## config.mk

```make
export PLATFORM = asap7
export DESIGN_NAME = mem_arbiter_flat
export DESIGN_NICKNAME = d
export VERILOG_FILES = /design/src/rtl/mem_arbiter_if.sv /design/src/rtl/mem_arbiter.sv /design/src/flat_wrapper.sv
export SDC_FILE = /design/constraint.sdc
export NUM_CORES = 1
export LEC_CHECK = 0
export BUFFER_PORTS_ARGS = -buffer_cell BUFx4_ASAP7_75t_R
export CORE_ASPECT_RATIO = 0.75
export CORE_MARGIN = 2
export CORE_UTILIZATION = 35
export CORNER = BC
export CTS_BUF_LIST = BUFx2_ASAP7_75t_R BUFx4_ASAP7_75t_R BUFx8_ASAP7_75t_R
export DETAILED_ROUTE_END_ITERATION = 6
export GPL_TIMING_DRIVEN = 0
export HOLD_SLACK_MARGIN = 2.0
export PLACE_DENSITY_LB_ADDON = 0.08
export SKIP_LAST_GASP = 1
export SYNTH_ARGS = -nofsm -noshare
export SYNTH_HDL_FRONTEND = slang
export SYNTH_SLANG_ARGS = --single-unit
```

## constraint.sdc

```tcl
# times in ps, capacitances in fF
create_clock -name clk -period 325 [get_ports clk]
set_clock_uncertainty 5 [all_clocks]
set_input_delay 0 -clock clk [delete_from_list [all_inputs] [get_ports clk]]
set_output_delay 0 -clock clk [all_outputs]
set_load 5 [all_outputs]
```

## src/rtl/mem_arbiter_if.sv

```systemverilog
// Requester and RAM-side signals of the memory arbiter, bundled for port connection.
// slave = arbiter side, master = requesters/RAM side.
interface mem_arbiter_if;
    logic        rdy;
    logic        clear;
    logic        if_req;
    logic [31:0] if_addr;
    logic        if_done;
    logic [31:0] if_data;
    logic        lsb_req;
    logic [31:0] lsb_addr;
    logic [2:0]  lsb_size;
    logic        lsb_done;
    logic [31:0] lsb_data;
    logic        rob_req;
    logic        rob_wr;
    logic [31:0] rob_addr;
    logic [2:0]  rob_size;
    logic [31:0] rob_wdata;
    logic        rob_done;
    logic [31:0] rob_rdata;
    logic [7:0]  mem_din;
    logic [7:0]  mem_dout;
    logic [31:0] mem_a;
    logic        mem_wr;
    logic        io_buffer_full;

    // Handshake: each *_req is a level held until its one-cycle *_done; the requester drops it on done.
    modport slave (
        input  rdy, clear, if_req, if_addr, lsb_req, lsb_addr, lsb_size,
               rob_req, rob_wr, rob_addr, rob_size, rob_wdata, mem_din, io_buffer_full,
        output if_done, if_data, lsb_done, lsb_data, rob_done, rob_rdata,
               mem_dout, mem_a, mem_wr
    );

    modport master (
        output rdy, clear, if_req, if_addr, lsb_req, lsb_addr, lsb_size,
               rob_req, rob_wr, rob_addr, rob_size, rob_wdata, mem_din, io_buffer_full,
        input  if_done, if_data, lsb_done, lsb_data, rob_done, rob_rdata,
               mem_dout, mem_a, mem_wr
    );
endinterface

```

## src/rtl/mem_arbiter.sv

```systemverilog
// Byte-wide RAM/IO bus arbiter for ROB > LSB > IF; splits requests into 1/2/4 byte cycles.
// RAM is synchronous: byte k addressed in BUSY cycle k arrives on mem_din one cycle later.
module mem_arbiter #(
    parameter logic [31:0] IO_BASE = 32'h30000
) (
    input  logic          clk,
    input  logic          rst,
    mem_arbiter_if.slave  arb,
    output logic [1:0]    o_dbg_state
);

    typedef enum logic [1:0] {ST_IDLE = 2'd0, ST_BUSY = 2'd1, ST_DONE = 2'd2} state_t;
    typedef enum logic [1:0] {PORT_IF = 2'd0, PORT_LSB = 2'd1, PORT_ROB = 2'd2} port_t;

    state_t      r_state;
    state_t      w_state_next;
    port_t       r_port;
    port_t       w_grant_port;
    logic [31:0] r_addr;
    logic [31:0] r_wdata;
    logic [31:0] r_data;
    logic [2:0]  r_size;
    logic [2:0]  r_cnt;
    logic        r_wr;

    logic        w_grant;
    logic [31:0] w_req_addr;
    logic [31:0] w_req_wdata;
    logic [2:0]  w_req_size;
    logic        w_req_wr;
    logic [31:0] w_byte_addr;
    logic        w_is_io;
    logic        w_stall;
    logic        w_abort;
    logic        w_xfer_end;
    logic [7:0]  w_wbyte;

    function automatic logic [2:0] norm_size(input logic [2:0] s);
        if (s == 3'd0)
            return 3'd1;
        else if (s > 3'd4)
            return 3'd4;
        else
            return s;
    endfunction

    // Clear hides LSB/IF requests for the cycle; ROB requests are committed work.
    always_comb begin
        w_grant      = 1'b0;
        w_grant_port = PORT_IF;
        w_req_addr   = arb.if_addr;
        w_req_size   = 3'd4;
        w_req_wdata  = 32'd0;
        w_req_wr     = 1'b0;
        if (arb.rob_req) begin
            w_grant      = 1'b1;
            w_grant_port = PORT_ROB;
            w_req_addr   = arb.rob_addr;
            w_req_size   = norm_size(arb.rob_size);
            w_req_wdata  = arb.rob_wdata;
            w_req_wr     = arb.rob_wr;
        end else if (!arb.clear && arb.lsb_req) begin
            w_grant      = 1'b1;
            w_grant_port = PORT_LSB;
            w_req_addr   = arb.lsb_addr;
            w_req_size   = norm_size(arb.lsb_size);
        end else if (!arb.clear && arb.if_req) begin
            w_grant      = 1'b1;
        end
    end

    assign w_byte_addr = r_addr + {29'd0, r_cnt};
    assign w_is_io     = (w_byte_addr[17:16] == IO_BASE[17:16]);
    assign w_stall     = r_wr && w_is_io && arb.io_buffer_full;
    assign w_abort     = arb.clear && (r_port != PORT_ROB);
    // Reads need one extra cycle to catch the last byte coming back from the RAM.
    assign w_xfer_end  = r_wr ? (!w_stall && (r_cnt == r_size - 3'd1)) : (r_cnt == r_size);

    always_comb begin
        case (r_cnt[1:0])
            2'd0:    w_wbyte = r_wdata[7:0];
            2'd1:    w_wbyte = r_wdata[15:8];
            2'd2:    w_wbyte = r_wdata[23:16];
            default: w_wbyte = r_wdata[31:24];
        endcase
    end

    always_ff @(posedge clk or posedge rst) begin
        if (rst)
            r_state <= ST_IDLE;
        else if (arb.rdy)
            r_state <= w_state_next;
    end

    always_comb begin
        w_state_next = r_state;
        case (r_state)
            ST_IDLE: if (w_grant) w_state_next = ST_BUSY;
            ST_BUSY: begin
                if (w_abort)
                    w_state_next = ST_IDLE;
                else if (w_xfer_end)
                    w_state_next = ST_DONE;
            end
            default: w_state_next = ST_IDLE;
        endcase
    end

    always_ff @(posedge clk or posedge rst) begin
        if (rst) begin
            r_port  <= PORT_IF;
            r_addr  <= 32'd0;
            r_wdata <= 32'd0;
            r_data  <= 32'd0;
            r_size  <= 3'd0;
            r_cnt   <= 3'd0;
            r_wr    <= 1'b0;
        end else if (arb.rdy) begin
            case (r_state)
                ST_IDLE: begin
                    if (w_grant) begin
                        r_port  <= w_grant_port;
                        r_addr  <= w_req_addr;
                        r_size  <= w_req_size;
                        r_wdata <= w_req_wdata;
                        r_wr    <= w_req_wr;
                        r_cnt   <= 3'd0;
                        r_data  <= 32'd0;
                    end
                end
                ST_BUSY: begin
                    if (!r_wr) begin
                        case (r_cnt)
                            3'd1:    r_data[7:0]   <= arb.mem_din;
                            3'd2:    r_data[15:8]  <= arb.mem_din;
                            3'd3:    r_data[23:16] <= arb.mem_din;
                            3'd4:    r_data[31:24] <= arb.mem_din;
                            default: ;
                        endcase
                        if (r_cnt != r_size)
                            r_cnt <= r_cnt + 3'd1;
                    end else if (!w_stall) begin
                        r_cnt <= r_cnt + 3'd1;
                    end
                end
                default: ;
            endcase
        end
    end

    always_comb begin
        arb.mem_a    = 32'd0;
        arb.mem_dout = 8'd0;
        arb.mem_wr   = 1'b0;
        arb.if_done  = 1'b0;
        arb.lsb_done = 1'b0;
        arb.rob_done = 1'b0;
        case (r_state)
            ST_BUSY: begin
                if (r_wr) begin
                    arb.mem_a    = w_byte_addr;
                    arb.mem_dout = w_wbyte;
                    arb.mem_wr   = arb.rdy && !w_stall && !w_abort;
                end else if (r_cnt != r_size) begin
                    arb.mem_a = w_byte_addr;
                end
            end
            ST_DONE: begin
                if (arb.rdy && !w_abort) begin
                    case (r_port)
                        PORT_ROB: arb.rob_done = 1'b1;
                        PORT_LSB: arb.lsb_done = 1'b1;
                        default:  arb.if_done  = 1'b1;
                    endcase
                end
            end
            default: ;
        endcase
    end

    assign arb.if_data   = r_data;
    assign arb.lsb_data  = r_data;
    assign arb.rob_rdata = r_data;
    assign o_dbg_state   = r_state;

endmodule

```

## src/flat_wrapper.sv

```systemverilog
// flat-port wrapper written by rule: the top's interface ports become plain ports
module mem_arbiter_flat 
#(
    parameter logic [31:0] IO_BASE = 32'h30000
)
  (clk, rst, o_dbg_state, arb_rdy, arb_clear, arb_if_req, arb_if_addr, arb_lsb_req, arb_lsb_addr, arb_lsb_size, arb_rob_req, arb_rob_wr, arb_rob_addr, arb_rob_size, arb_rob_wdata, arb_mem_din, arb_io_buffer_full, arb_if_done, arb_if_data, arb_lsb_done, arb_lsb_data, arb_rob_done, arb_rob_rdata, arb_mem_dout, arb_mem_a, arb_mem_wr);
  mem_arbiter_if arb_i ();
  input  logic clk;
  input  logic rst;
  output logic [1:0] o_dbg_state;
  input wire logic [$bits(arb_i.rdy)-1:0] arb_rdy;
  input wire logic [$bits(arb_i.clear)-1:0] arb_clear;
  input wire logic [$bits(arb_i.if_req)-1:0] arb_if_req;
  input wire logic [$bits(arb_i.if_addr)-1:0] arb_if_addr;
  input wire logic [$bits(arb_i.lsb_req)-1:0] arb_lsb_req;
  input wire logic [$bits(arb_i.lsb_addr)-1:0] arb_lsb_addr;
  input wire logic [$bits(arb_i.lsb_size)-1:0] arb_lsb_size;
  input wire logic [$bits(arb_i.rob_req)-1:0] arb_rob_req;
  input wire logic [$bits(arb_i.rob_wr)-1:0] arb_rob_wr;
  input wire logic [$bits(arb_i.rob_addr)-1:0] arb_rob_addr;
  input wire logic [$bits(arb_i.rob_size)-1:0] arb_rob_size;
  input wire logic [$bits(arb_i.rob_wdata)-1:0] arb_rob_wdata;
  input wire logic [$bits(arb_i.mem_din)-1:0] arb_mem_din;
  input wire logic [$bits(arb_i.io_buffer_full)-1:0] arb_io_buffer_full;
  output wire logic [$bits(arb_i.if_done)-1:0] arb_if_done;
  output wire logic [$bits(arb_i.if_data)-1:0] arb_if_data;
  output wire logic [$bits(arb_i.lsb_done)-1:0] arb_lsb_done;
  output wire logic [$bits(arb_i.lsb_data)-1:0] arb_lsb_data;
  output wire logic [$bits(arb_i.rob_done)-1:0] arb_rob_done;
  output wire logic [$bits(arb_i.rob_rdata)-1:0] arb_rob_rdata;
  output wire logic [$bits(arb_i.mem_dout)-1:0] arb_mem_dout;
  output wire logic [$bits(arb_i.mem_a)-1:0] arb_mem_a;
  output wire logic [$bits(arb_i.mem_wr)-1:0] arb_mem_wr;
  assign arb_i.rdy = arb_rdy;
  assign arb_i.clear = arb_clear;
  assign arb_i.if_req = arb_if_req;
  assign arb_i.if_addr = arb_if_addr;
  assign arb_i.lsb_req = arb_lsb_req;
  assign arb_i.lsb_addr = arb_lsb_addr;
  assign arb_i.lsb_size = arb_lsb_size;
  assign arb_i.rob_req = arb_rob_req;
  assign arb_i.rob_wr = arb_rob_wr;
  assign arb_i.rob_addr = arb_rob_addr;
  assign arb_i.rob_size = arb_rob_size;
  assign arb_i.rob_wdata = arb_rob_wdata;
  assign arb_i.mem_din = arb_mem_din;
  assign arb_i.io_buffer_full = arb_io_buffer_full;
  assign arb_if_done = arb_i.if_done;
  assign arb_if_data = arb_i.if_data;
  assign arb_lsb_done = arb_i.lsb_done;
  assign arb_lsb_data = arb_i.lsb_data;
  assign arb_rob_done = arb_i.rob_done;
  assign arb_rob_rdata = arb_i.rob_rdata;
  assign arb_mem_dout = arb_i.mem_dout;
  assign arb_mem_a = arb_i.mem_a;
  assign arb_mem_wr = arb_i.mem_wr;
  mem_arbiter #(.IO_BASE(IO_BASE)) u_core (.clk(clk), .rst(rst), .arb(arb_i), .o_dbg_state(o_dbg_state));
endmodule
```

Word-level counts from Yosys, hierarchy flattened
Index checks and enable logic that the tools add are counted.
{ "totals": {"latch_bits": 0, "in_bits": 151, "rom_bits": 0, "ram_bits": 0, "n_memories": 0, "reg_bits": 107, "output_inout_bits": 142} }
{ "op_classes": {"div_mod_pow": 0, "order_cmp": 2, "n_eq_ne": 24, "n_mul": 0, "n_shift": 0, "n_mux": 49, "add_sub_neg": 3, "n_reduce_logical": 25, "bitwise": 0} }
{ "ops": {"columns": ["op", "n"], "rows": [
  ["$mux 32", 8],
  ["$pmux 32 s2", 1],
  ["$mux 8", 6],
  ["$add 32x3->32", 1],
  ["$mux 3", 10],
  ["$reduce_and 5->1", 5],
  ["$pmux 8 s3", 1],
  ["$mux 1", 17],
  ["$ne 2x2->1 const B", 6],
  ["$logic_and 1x1->1", 9],
  ["$eq 2x2->1 const B", 4],
  ["$mux 2", 4],
  ["$eq 2x1->1 const B", 3],
  ["$eq 3x2->1 const B", 2],
  ["$eq 3x3->1", 2],
  ["$gt 3x3->1 const B", 2],
  ["$logic_not 3->1", 2],
  ["$ne 3x1->1 const B", 2],
  ["$pmux 3 s2", 1],
  ["$reduce_and 3->1", 2],
  ["$logic_not 2->1", 2],
  ["$pmux 2 s2", 1],
  ["$add 3x1->3 const B", 1],
  ["$eq 3x1->1 const B", 1],
  ["8 further kinds", 10]
]} }

Logic depth before layout (Yosys ltp)
Gate-level depths: netlist (run 1).
{ "depth": {"ltp_word": 10, "mapped_depth": 9} }

Least setup slack after synthesis (run 1)
No wires, ideal clock.
{ "synth_path": {"path_type": "register to output", "startpoint": "register u_core.r_cnt[1]", "endpoint": "output port arb_mem_a[26]", "path_stages_with_launch": 10, "arrival_time_ps": 253.9, "t_required_ps": 320.0, "slack_ps": 66.1, "path_buffers": 3, "path_cell_list": "DFFASRHQNx1 > BUFx6f > OA211x2 > OR3x1 > BUFx6f > OR4x1 > BUFx6f > OR5x1 > OAI21x1 > AND3x2"} }
{ "synth_via": {"elab_chain_len": 4, "word_cells_on_any_way": 5} }
{ "synth_lines": {"columns": ["item", "line", "rtl"], "rows": [
  ["start, declared", "mem_arbiter.sv:23", "logic [2:0] r_cnt;"],
  ["start signal, assigned", "mem_arbiter.sv:141", "r_cnt <= r_cnt + 3'd1;"],
  ["start signal, assigned", "mem_arbiter.sv:143", "r_cnt <= r_cnt + 3'd1;"],
  ["$add 32x3->32 / $ne 3x3->1 (equally long branches)", "mem_arbiter.sv:72, mem_arbiter.sv:164", null],
  ["$mux 32", "mem_arbiter.sv:164", "end else if (r_cnt != r_size) begin"],
  ["$mux 32 *", "mem_arbiter.sv:160", "if (r_wr) begin"],
  ["$mux 32 *", "mem_arbiter.sv:158", "case (r_state)"],
  ["end, declared", "flat_wrapper.sv:32", "output wire logic [$bits(arb_i.mem_a)-1:0] arb_mem_a;"]
]} }
Every way passes the cells marked *; elsewhere a longest branch is shown, timed or not.

Final worst setup path (run 1)
Same ends and word-level chain as after synthesis.

==> flow_summary.ini, run 1 <==
[status]
run_status = finished clean

[timing]
hold-worst-slack_ps = 4.72
max_slew.worst_pin.slew_ps = 102
timing.final.max_slew_violations = 0
postLayoutSetupSlackWorst_ps = 1.18
max-slew-margin-rel_pct = 68.0
setup_viol_count_final = 0
achievable-frequency_mhz = 3090
hold_viol_final = 0
fin_crit_ps = 324
rsz0062_at_grt = true
post-route-period-util_pct = 99.6

[min_path]
min-delay-path-class = primary input to flop

[layout]
area_taken_by_multi_input_logic_gates_um2 = 46.9
antenna_cells = 0
area_growth_syn_to_layout_pct = 63.9
post_route_cells_drive_above_1_share_pct = 57.7
final_cell_count_no_fill = 1658
layout.nets = 1699
fillers = 1631
area.sequential_um2 = 40.6
finalCoreUtilization_pct = 59.2

[power]
power.ir.vdd_worst_mv = 7.52
power_density_mw_per_mm2 = 27000
total_power_mw = 4.47
p_leak_nw = 95.1

[routing]
route.detailed.wl_per_inst_um = 2.16
firstDrtPassIters = 6
route.detailed.vias_per_inst = 6.30
total_number_of_vias = 10500
route.antenna.remaining_nets = 0
detail_route.drc_violations = 0
route.final.wire_length_um = 3580
drt-initial-drc-count = 165

[logic_synthesis]
yosys.area.top_type = DFFASRHQNx1
synthTopCellsByCount = 116 x BUFx2, 107 x AO21x1, 107 x DFFASRHQNx1
synth.cell_area_um2 = 101
synth_cells = 804
synth-warning-count = 1
seq_area_frac_synth_pct = 40.2
synth.most_common_cell = BUFx2
synth_top_cell_area_share_pct = 40.2
netlist_top_cells_area = DFFASRHQNx1 40%, AO21x1 9.3%, BUFx2 8.4%, AND3x1 7.5%, INVx1 4.5%
synth-seq-cells = 107
synth.distinct_cells = 33
asyncSetResetFlopFracSynth_pct = 100
syn_avg_cell_area_um2 = 0.126
synth-main-ff-cell = DFFASRHQNx1

[worst_setup_path]
critical_path_arrival_ps = 319
timing.critical_path.required_ps = 320
timing_worst_setup_path_type = flop to output pin
worstSetupEndpointType = output pin
crit_path_max_fanout = 7
setup.worst_path.start_class = flop

[floorplan]
std_cell_rows = 53
die-area_um2 = 442
initial_utilization_pct = 36.1
die_height_um = 18.7
total_i_o_pin_count = 293
die_w_um = 23.6
floorplan_core_area_um2 = 280

[global_route]
remaining_overflow_grt = 0
first_global_vias = 9594
grt_max_degree = 58
grt_pass1_wl_um = 5240
groute.usage.overall_pct = 9.42

[place]
placement.setup.worst_slack_ps = 38.2
dpl.cell_count = 1308
hpwl_um = 2690
portBuffers = 291
finalWeightedCongestion = 0.573

[clock_tree]
htree_num_levels = 3
clkSinkCount = 107
ctsRootBufferMaster = BUFx4
cts_made_buffers = 9
clock_tree.buffer_depth = 2
cts_tree = done
clock_latency_ps = 53
cts.reportedPaths.clkPinSlew_ps = 25

[flow_run]
max-cap-violations = 0
-- kinds of logic after synthesis --
family / share of synthesized area [%]
and+or+nand+nor: 21.9
buffers and inverters: 13.4
AOI/OAI and AO/OA: 22.3
DFF: 40.2
xor gates and xnor gates: 1.91
adders and majority gates: 0.202
other: 0.0433
-- path summary, 6_finish.rpt --
| path | slack [ps] | cells past startpoint | from | end |
|---|---|---|---|---|
| max in group asynchronous | 236 | 7 | rst | u_core.r_addr[2] |
| min reg2reg | 44 | 2 | u_core.arb.if_data[27] | u_core.arb.if_data[27] |
| min | 5 | 5 | arb_mem_din[7] | u_core.arb.if_data[7] |
| max | 1 | 9 | u_core.r_cnt[1] | arb_mem_a[26] |
| max reg2reg | 45 | 10 | u_core.o_dbg_state[0] | u_core.r_wdata[5] |
| min in group asynchronous | 5 | 6 | rst | u_core.r_port[1] |
-- state kept, by name, indices dropped and copies added (netlist names) --
signal	flops
u_core.r_size	3
u_core.r_cnt	3
u_core.r_addr	32
u_core.r_wdata	32
u_core.r_port	2
u_core.arb.if_data	32
u_core.r_wr	1
u_core.o_dbg_state	2
-- critical path, cell delays in order, from the launching register on --
cell,delay (ps)
DFFASRHQNx1,45
BUFx6f,16
OA211x2,26
OR3x1,27
OR4x1,36
BUFx6f,19
OR5x1,43
OAI21x1,13
AND3x2,22
BUFx6f,14
-- routing by layer --
layer / wire (µm) / track usage, % / vias to the layer above
M7: 0 / 0 / -
M6: 0 / 0 / 0
M5: 291 / 4.42 / 0
M4: 369 / 3.65 / 207
M3: 1560 / 17.7 / 745
M2: 1350 / 20.6 / 5472
M1: - / - / 4028
-- metrics by stage --
step / setup TNS, ps / area [µm²]
final: 0 / 166
after global routing: -14.4 / 166
after CTS: -2.50 / 162
after detailed placement: 0 / 139
after global placement: 0 / 138
after floorplan: 0 / 106
-- final cells by class --
type,instances,share of cell area (%)
plain buffers,119,5.38
clock buffers,12,0.872
clock inverters,4,0.220
inverters,105,2.79
multi-input cells,471,28.3
flip-flops and latches,107,24.5
well taps,106,1.87
tie cells,107,2.83
repair buffers,627,33.2
-- power by group --
group / internal [mW] / total [mW] / switching (mW) / leakage (nW)
registers: 0.809 / 1.00 / 0.190 / 12.1
logic: 1.61 / 3.18 / 1.57 / 81.5
clock network: 0.117 / 0.294 / 0.178 / 1.42
total: 2.54 / 4.47 / 1.94 / 95.1
-- cells in the final DEF (no fill, tap or decap), types with 2 or more instances in the layout --
master | netlist | routed
BUFx2 | 116 | 427
BUFx4 | 0 | 294
AO21x1 | 107 | 107
DFFASRHQNx1 | 107 | 107
TIEHIx1 | 1 | 107
INVx1 | 105 | 104
AND3x1 | 87 | 87
NAND2x1 | 45 | 45
NOR2x1 | 31 | 31
OA21x2 | 29 | 29
OR2x2 | 25 | 25
BUFx3 | 1 | 23
OA211x2 | 22 | 22
AND2x2 | 20 | 20
AO222x2 | 17 | 17
OR3x1 | 18 | 16
AOI21x1 | 12 | 12
OAI21x1 | 11 | 11
BUFx6f | 3 | 8
OR4x1 | 9 | 8
AO221x1 | 8 | 8
XNOR2x2 | 7 | 7
XOR2x2 | 5 | 5
OR5x1 | 5 | 5
AND5x1 | 3 | 3
BUFx8 | 0 | 3
INVx5 | 0 | 3
OR3x2 | 0 | 2
NOR3x1 | 2 | 2
BUFx4f | 0 | 2
-- repair_timing --
| action | 4_1_cts | 5_1_grt |
|---|---|---|
| endpoints found under the hold margin | 156 | 24 |
| resized for setup | 4 | 14 |
| setup endpoints to repair | 9 | 16 |
| setup buffers | 16 | 5 |
| gates cloned | 0 | 0 |
| pin swaps | 2 | 8 |
| hold buffers | 270 | 44 |
No activity file was read; power rests on OpenSTA's default activity.
==> inputs of run 2 (changes only) <==
- MAX_ROUTING_LAYER: default -> M5
==> run 2 against run 1 <==
Effect of this change: the flow now finishes with violations (negative setup slack); worst hold slack about the same; fmax decreased by 0.56%; sequential cell count unchanged; via count decreased by 1.2%; worst setup slack got worse by 1.8 ps; critical path type unchanged.
==> flow_summary.ini, run 2 (synthesized netlist as in run 1, its figures left out) <==
[status]
run_status = finished with violations
violations = negative setup slack

[floorplan]
floorplan_core_area_um2 = 280
die-area_um2 = 442
std_cell_rows = 53
die_w_um = 23.6
initial_utilization_pct = 36.1
die_height_um = 18.7
total_i_o_pin_count = 293

[worst_setup_path]
timing.critical_path.required_ps = 320
worst_r2r_path_depth = 10
worstSetupEndpointType = output pin
critical_path_arrival_ps = 321
minimum_setup_slack_among_reg_to_reg_paths_ps = 44
crit-reg2reg-capture = u_core.r_wdata[5]
crit_path_max_fanout = 7
setup.worst_path.start_class = flop
r2r_start = u_core.o_dbg_state[0]
timing_worst_setup_path_type = flop to output pin
timing.critical_path.from = u_core.r_cnt[1]

[clock_tree]
cts.reportedPaths.clkPinSlew_ps = 26
clock_tree.buffer_depth = 2
cts_made_buffers = 9
clock_latency_ps = 54
cts_tree = done
clkSinkCount = 107
ctsRootBufferMaster = BUFx4
htree_num_levels = 3

[routing]
drt-initial-drc-count = 167
route.detailed.vias_per_inst = 6.23
firstDrtPassIters = 6
route.antenna.remaining_nets = 0
total_number_of_vias = 10300
route.detailed.wl_per_inst_um = 2.15
route.final.wire_length_um = 3570
detail_route.drc_violations = 0

[global_route]
first_global_vias = 9616
remaining_overflow_grt = 0
groute.usage.overall_pct = 12.3
grt_max_degree = 58
grt_pass1_wl_um = 5220

[power]
power.ir.vdd_worst_mv = 7.53
p_leak_nw = 95.1
power_density_mw_per_mm2 = 27000
total_power_mw = 4.47

[timing]
rsz0062_at_grt = true
timing.final.max_slew_violations = 0
postLayoutSetupSlackWorst_ps = -0.656
hold_viol_final = 0
timing.setup.tns_ps = -0.656
hold-worst-slack_ps = 4.75
max_slew.worst_pin.slew_ps = 99.9
max-slew-margin-rel_pct = 68.8
setup_viol_count_final = 1
post-route-period-util_pct = 100
achievable-frequency_mhz = 3070
fin_crit_ps = 326

[layout]
fillers = 1632
post_route_cells_drive_above_1_share_pct = 57.7
antenna_cells = 0
layout_commonest_cell = BUFx2
finalCoreUtilization_pct = 59.2
final_cell_mix = 427 x BUFx2, 294 x BUFx4, 107 x AO21x1, 107 x DFFASRHQNx1, 107 x TIEHIx1
area_growth_syn_to_layout_pct = 63.9
layout.nets = 1699

[min_path]
worstHoldStart = arb_io_buffer_full
worstHoldEndpoint = u_core.r_cnt[1]
hold_path_depth = 6
min-delay-path-class = primary input to flop

[place]
placement.setup.worst_slack_ps = 38.1
finalWeightedCongestion = 0.621
portBuffers = 291
hpwl_um = 2690

[flow_run]
max-cap-violations = 0
[run 2: cell type report]
cell class / count / area, µm² / area share, %
Tap cell: 106 / 3.09 / 1.87
Clock buffer: 12 / 1.44 / 0.872
Multi-Input combinational cell: 471 / 46.9 / 28.3
Tie cell: 107 / 4.68 / 2.83
Clock inverter: 4 / 0.365 / 0.220
Sequential cell: 107 / 40.6 / 24.5
Buffer: 119 / 8.88 / 5.36
Inverter: 105 / 4.62 / 2.79
Timing Repair Buffer: 627 / 55.0 / 33.2
[run 2: critical path, stage by stage (launching register included)]
cell and delay [ps]:
DFFASRHQNx1 46, BUFx6f 16, OA211x2 27, OR3x1 28, OR4x1 36, BUFx6f 19, OR5x1 43, OAI21x1 13
AND3x2 22, BUFx6f 14
[run 2: layer usage]
layer  global-route usage (%)  wire, µm  vias up
M1                          -         -     4028
M2                       20.6      1330     5401
M3                       17.7      1570      699
M4                       3.72       388      202
M5                       4.40       286        0
M6                          -         0        0
M7                          -         0        -
[run 2: metrics by stage]
stage          instances  cell area [µm²]
3_5_place_dp        1308              139
2_1_floorplan        910              106
6_report            1658              166
3_3_place_gp        1307              138
5_1_grt             1658              166
4_1_cts             1610              162
[run 2: worst max path at each step]
stage / to / slack, ps / cells after the start
3_5_place_dp: arb_mem_a[26] / 38 / 8
2_1_floorplan: arb_mem_a[26] / 66 / 9
3_3_place_gp: u_core.r_wdata[10] / 33 / 2
6_report: arb_mem_a[26] / -0.7 / 9
5_1_grt: arb_mem_a[26] / -9 / 9
4_1_cts: arb_mem_a[26] / -3 / 10
[run 2: where the power goes]
group          internal, mW  leakage [nW]  switching (mW)
logic                  1.61          81.5            1.56
registers             0.809          12.1           0.191
clock network         0.117          1.42           0.177
[run 2: repair_timing]
item / 4_1_cts / 5_1_grt
setup buffers: 16 / 5
pin swaps: 2 / 9
setup endpoints to repair: 9 / 16
gates resized for setup: 4 / 13
hold buffers: 270 / 44
hold endpoints to repair: 156 / 24
==> inputs of run 3 (changes only) <==
- CORE_MARGIN: 2 -> default
==> run 3 against run 2 <==
Effect of this change: the run now ends clean; global-route usage increased by 2.0 points; sequential power about the same; via count rose by 1.4%; worst setup slack better by 4.6 ps; sequential share of layout area down 0.16 points; critical path type unchanged; largest cell class unchanged.
==> flow_summary.ini, run 3 (synthesized netlist as in run 1, its figures left out) <==
[power]
p_leak_nw = 95.6
power_density_mw_per_mm2 = 26800
total_power_mw = 4.47
power.ir.vdd_worst_mv = 8.21

[global_route]
groute.usage.overall_pct = 14.3
remaining_overflow_grt = 0
grt_max_degree = 59
grt_pass1_wl_um = 5000
first_global_vias = 9754

[timing]
rsz0062_at_grt = true
hold_viol_final = 0
max-slew-margin-rel_pct = 51.9
post-route-period-util_pct = 98.8
max_slew.worst_pin.slew_ps = 154
achievable-frequency_mhz = 3110
fin_crit_ps = 321
setup_viol_count_final = 0
timing.final.max_slew_violations = 0

[routing]
drt-initial-drc-count = 224
route.final.wire_length_um = 3320
drt-m2-wl_um = 1280
route.detailed.vias_per_inst = 6.29
route.detailed.wl_per_inst_um = 2.00
total_number_of_vias = 10500
wl_m3_um = 1510
firstDrtPassIters = 5
detail_route.drc_violations = 0
dr_wl_m4_um = 363
route.antenna.remaining_nets = 0

[min_path]
min-delay-path-class = primary input to flop
hold_path_depth = 5

[layout]
finalCoreUtilization_pct = 58.5
final_cell_mix = 423 x BUFx2, 296 x BUFx4, 107 x AO21x1, 107 x DFFASRHQNx1, 107 x TIEHIx1
final_cell_count_no_fill = 1664
fillers = 1676
layout_commonest_cell = BUFx2
antenna_cells = 0
post_route_cells_drive_above_1_share_pct = 57.8
area_growth_syn_to_layout_pct = 65.0
layout.nets = 1703

[floorplan]
die_height_um = 16.7
total_i_o_pin_count = 293
initial_utilization_pct = 35.4
die_w_um = 21.6
std_cell_rows = 54
die-area_um2 = 361
floorplan_core_area_um2 = 285

[worst_setup_path]
worstPathCellList = OR3x2 -> OR4x2 -> OR4x1 -> BUFx6f -> OR5x1 -> OAI21x1 -> AND3x2 -> BUFx6f
path_delay_family = simple AND/OR/NAND/NOR gates
critical_path_arrival_ps = 316
crit_path_max_fanout = 8
timing_worst_setup_path_type = flop to output pin
timing.critical_path.slowest_stage_cell = DFFASRHQNx1
critPathMaxStageDelay_ps = 47
timing.critical_path.mode_cell = BUFx6f
worst_r2r_path_depth = 10
timing.critical_path.required_ps = 320
cp_num_cells = 8
path_buf_inv = 2
setup.worst_path.start_class = flop
worstSetupEndpointType = output pin

[flow_run]
max-cap-violations = 0

[clock_tree]
cts_tree = done
cts_made_buffers = 9
clock_tree.buffer_depth = 2
clock_latency_ps = 52
ctsRootBufferMaster = BUFx4
htree_num_levels = 3
clkSinkCount = 107
cts.reportedPaths.clkPinSlew_ps = 25

[place]
hpwl_um = 2390
dpl.cell_count = 1310
portBuffers = 291
finalWeightedCongestion = 0.624

[status]
run_status = finished clean
## run 3: power breakdown
group	internal (mW)	switching (mW)	total (mW)
clock network	0.101	0.201	0.302
logic	1.61	1.56	3.17
registers	0.810	0.192	1.00
## run 3: per-stage QoR
step	hold slack, ps	TNS, ps	area (µm²)	setup WS [ps]
finish	3.75	0	167	3.95
CTS	-13.3	-0.799	163	-0.799
floorplan	1.70	0	106	66.1
detailed placement	22.7	0	139	37.1
global route	2.52	-21.4	167	-5.82
global placement	23.0	0	138	34.0
## run 3: final cells by class
| cell class | count | area [µm²] | area share (%) |
|---|---|---|---|
| well taps | 108 | 3.15 | 1.89 |
| repair buffers | 632 | 55.3 | 33.2 |
| multi-input cells | 471 | 46.9 | 28.1 |
| tie cells | 107 | 4.68 | 2.81 |
| plain buffers | 118 | 8.85 | 5.31 |
| inverters | 105 | 4.62 | 2.77 |
| clock inverters | 6 | 1.49 | 0.892 |
| flip-flops and latches | 107 | 40.6 | 24.3 |
| clock buffers | 10 | 1.09 | 0.656 |
## run 3: timing repair
action                                  in CTS  in global routing
resized for setup                            5                  8
hold buffers                               273                 37
setup buffers                               22                  8
endpoints found under the hold margin      155                 18
pin swaps                                    2                  8
endpoints found under the setup margin       8                 13
## run 3: tightest hold or removal path, stage by stage
cell and delay (ps):
BUFx4 15, AO222x2 21, BUFx2 13, AO21x1 13, BUFx2 12
## run 3: routing by layer
layer | part of all wire (%) | up-vias | global-route usage [%]
M4 | 11 | 180 | 3.51
M1 | - | 4036 | -
M3 | 46 | 729 | 21.1
M6 | 0 | 0 | -
M2 | 39 | 5526 | 26.1
M5 | 4.9 | 0 | 3.26
M7 | 0 | - | -
## run 3: worst paths after layout
kind | from | endpoint | slack, ps
max in group asynchronous | rst | u_core.r_addr[8] | 213
hold reg to reg | u_core.arb.if_data[26] | u_core.arb.if_data[26] | 44
min in group asynchronous | rst | u_core.r_addr[26] | 10
setup reg to reg | u_core.o_dbg_state[0] | u_core.r_wdata[22] | 45
hold / removal | arb_rob_addr[2] | u_core.r_addr[2] | 4
setup / recovery | u_core.r_addr[6] | arb_mem_a[26] | 4
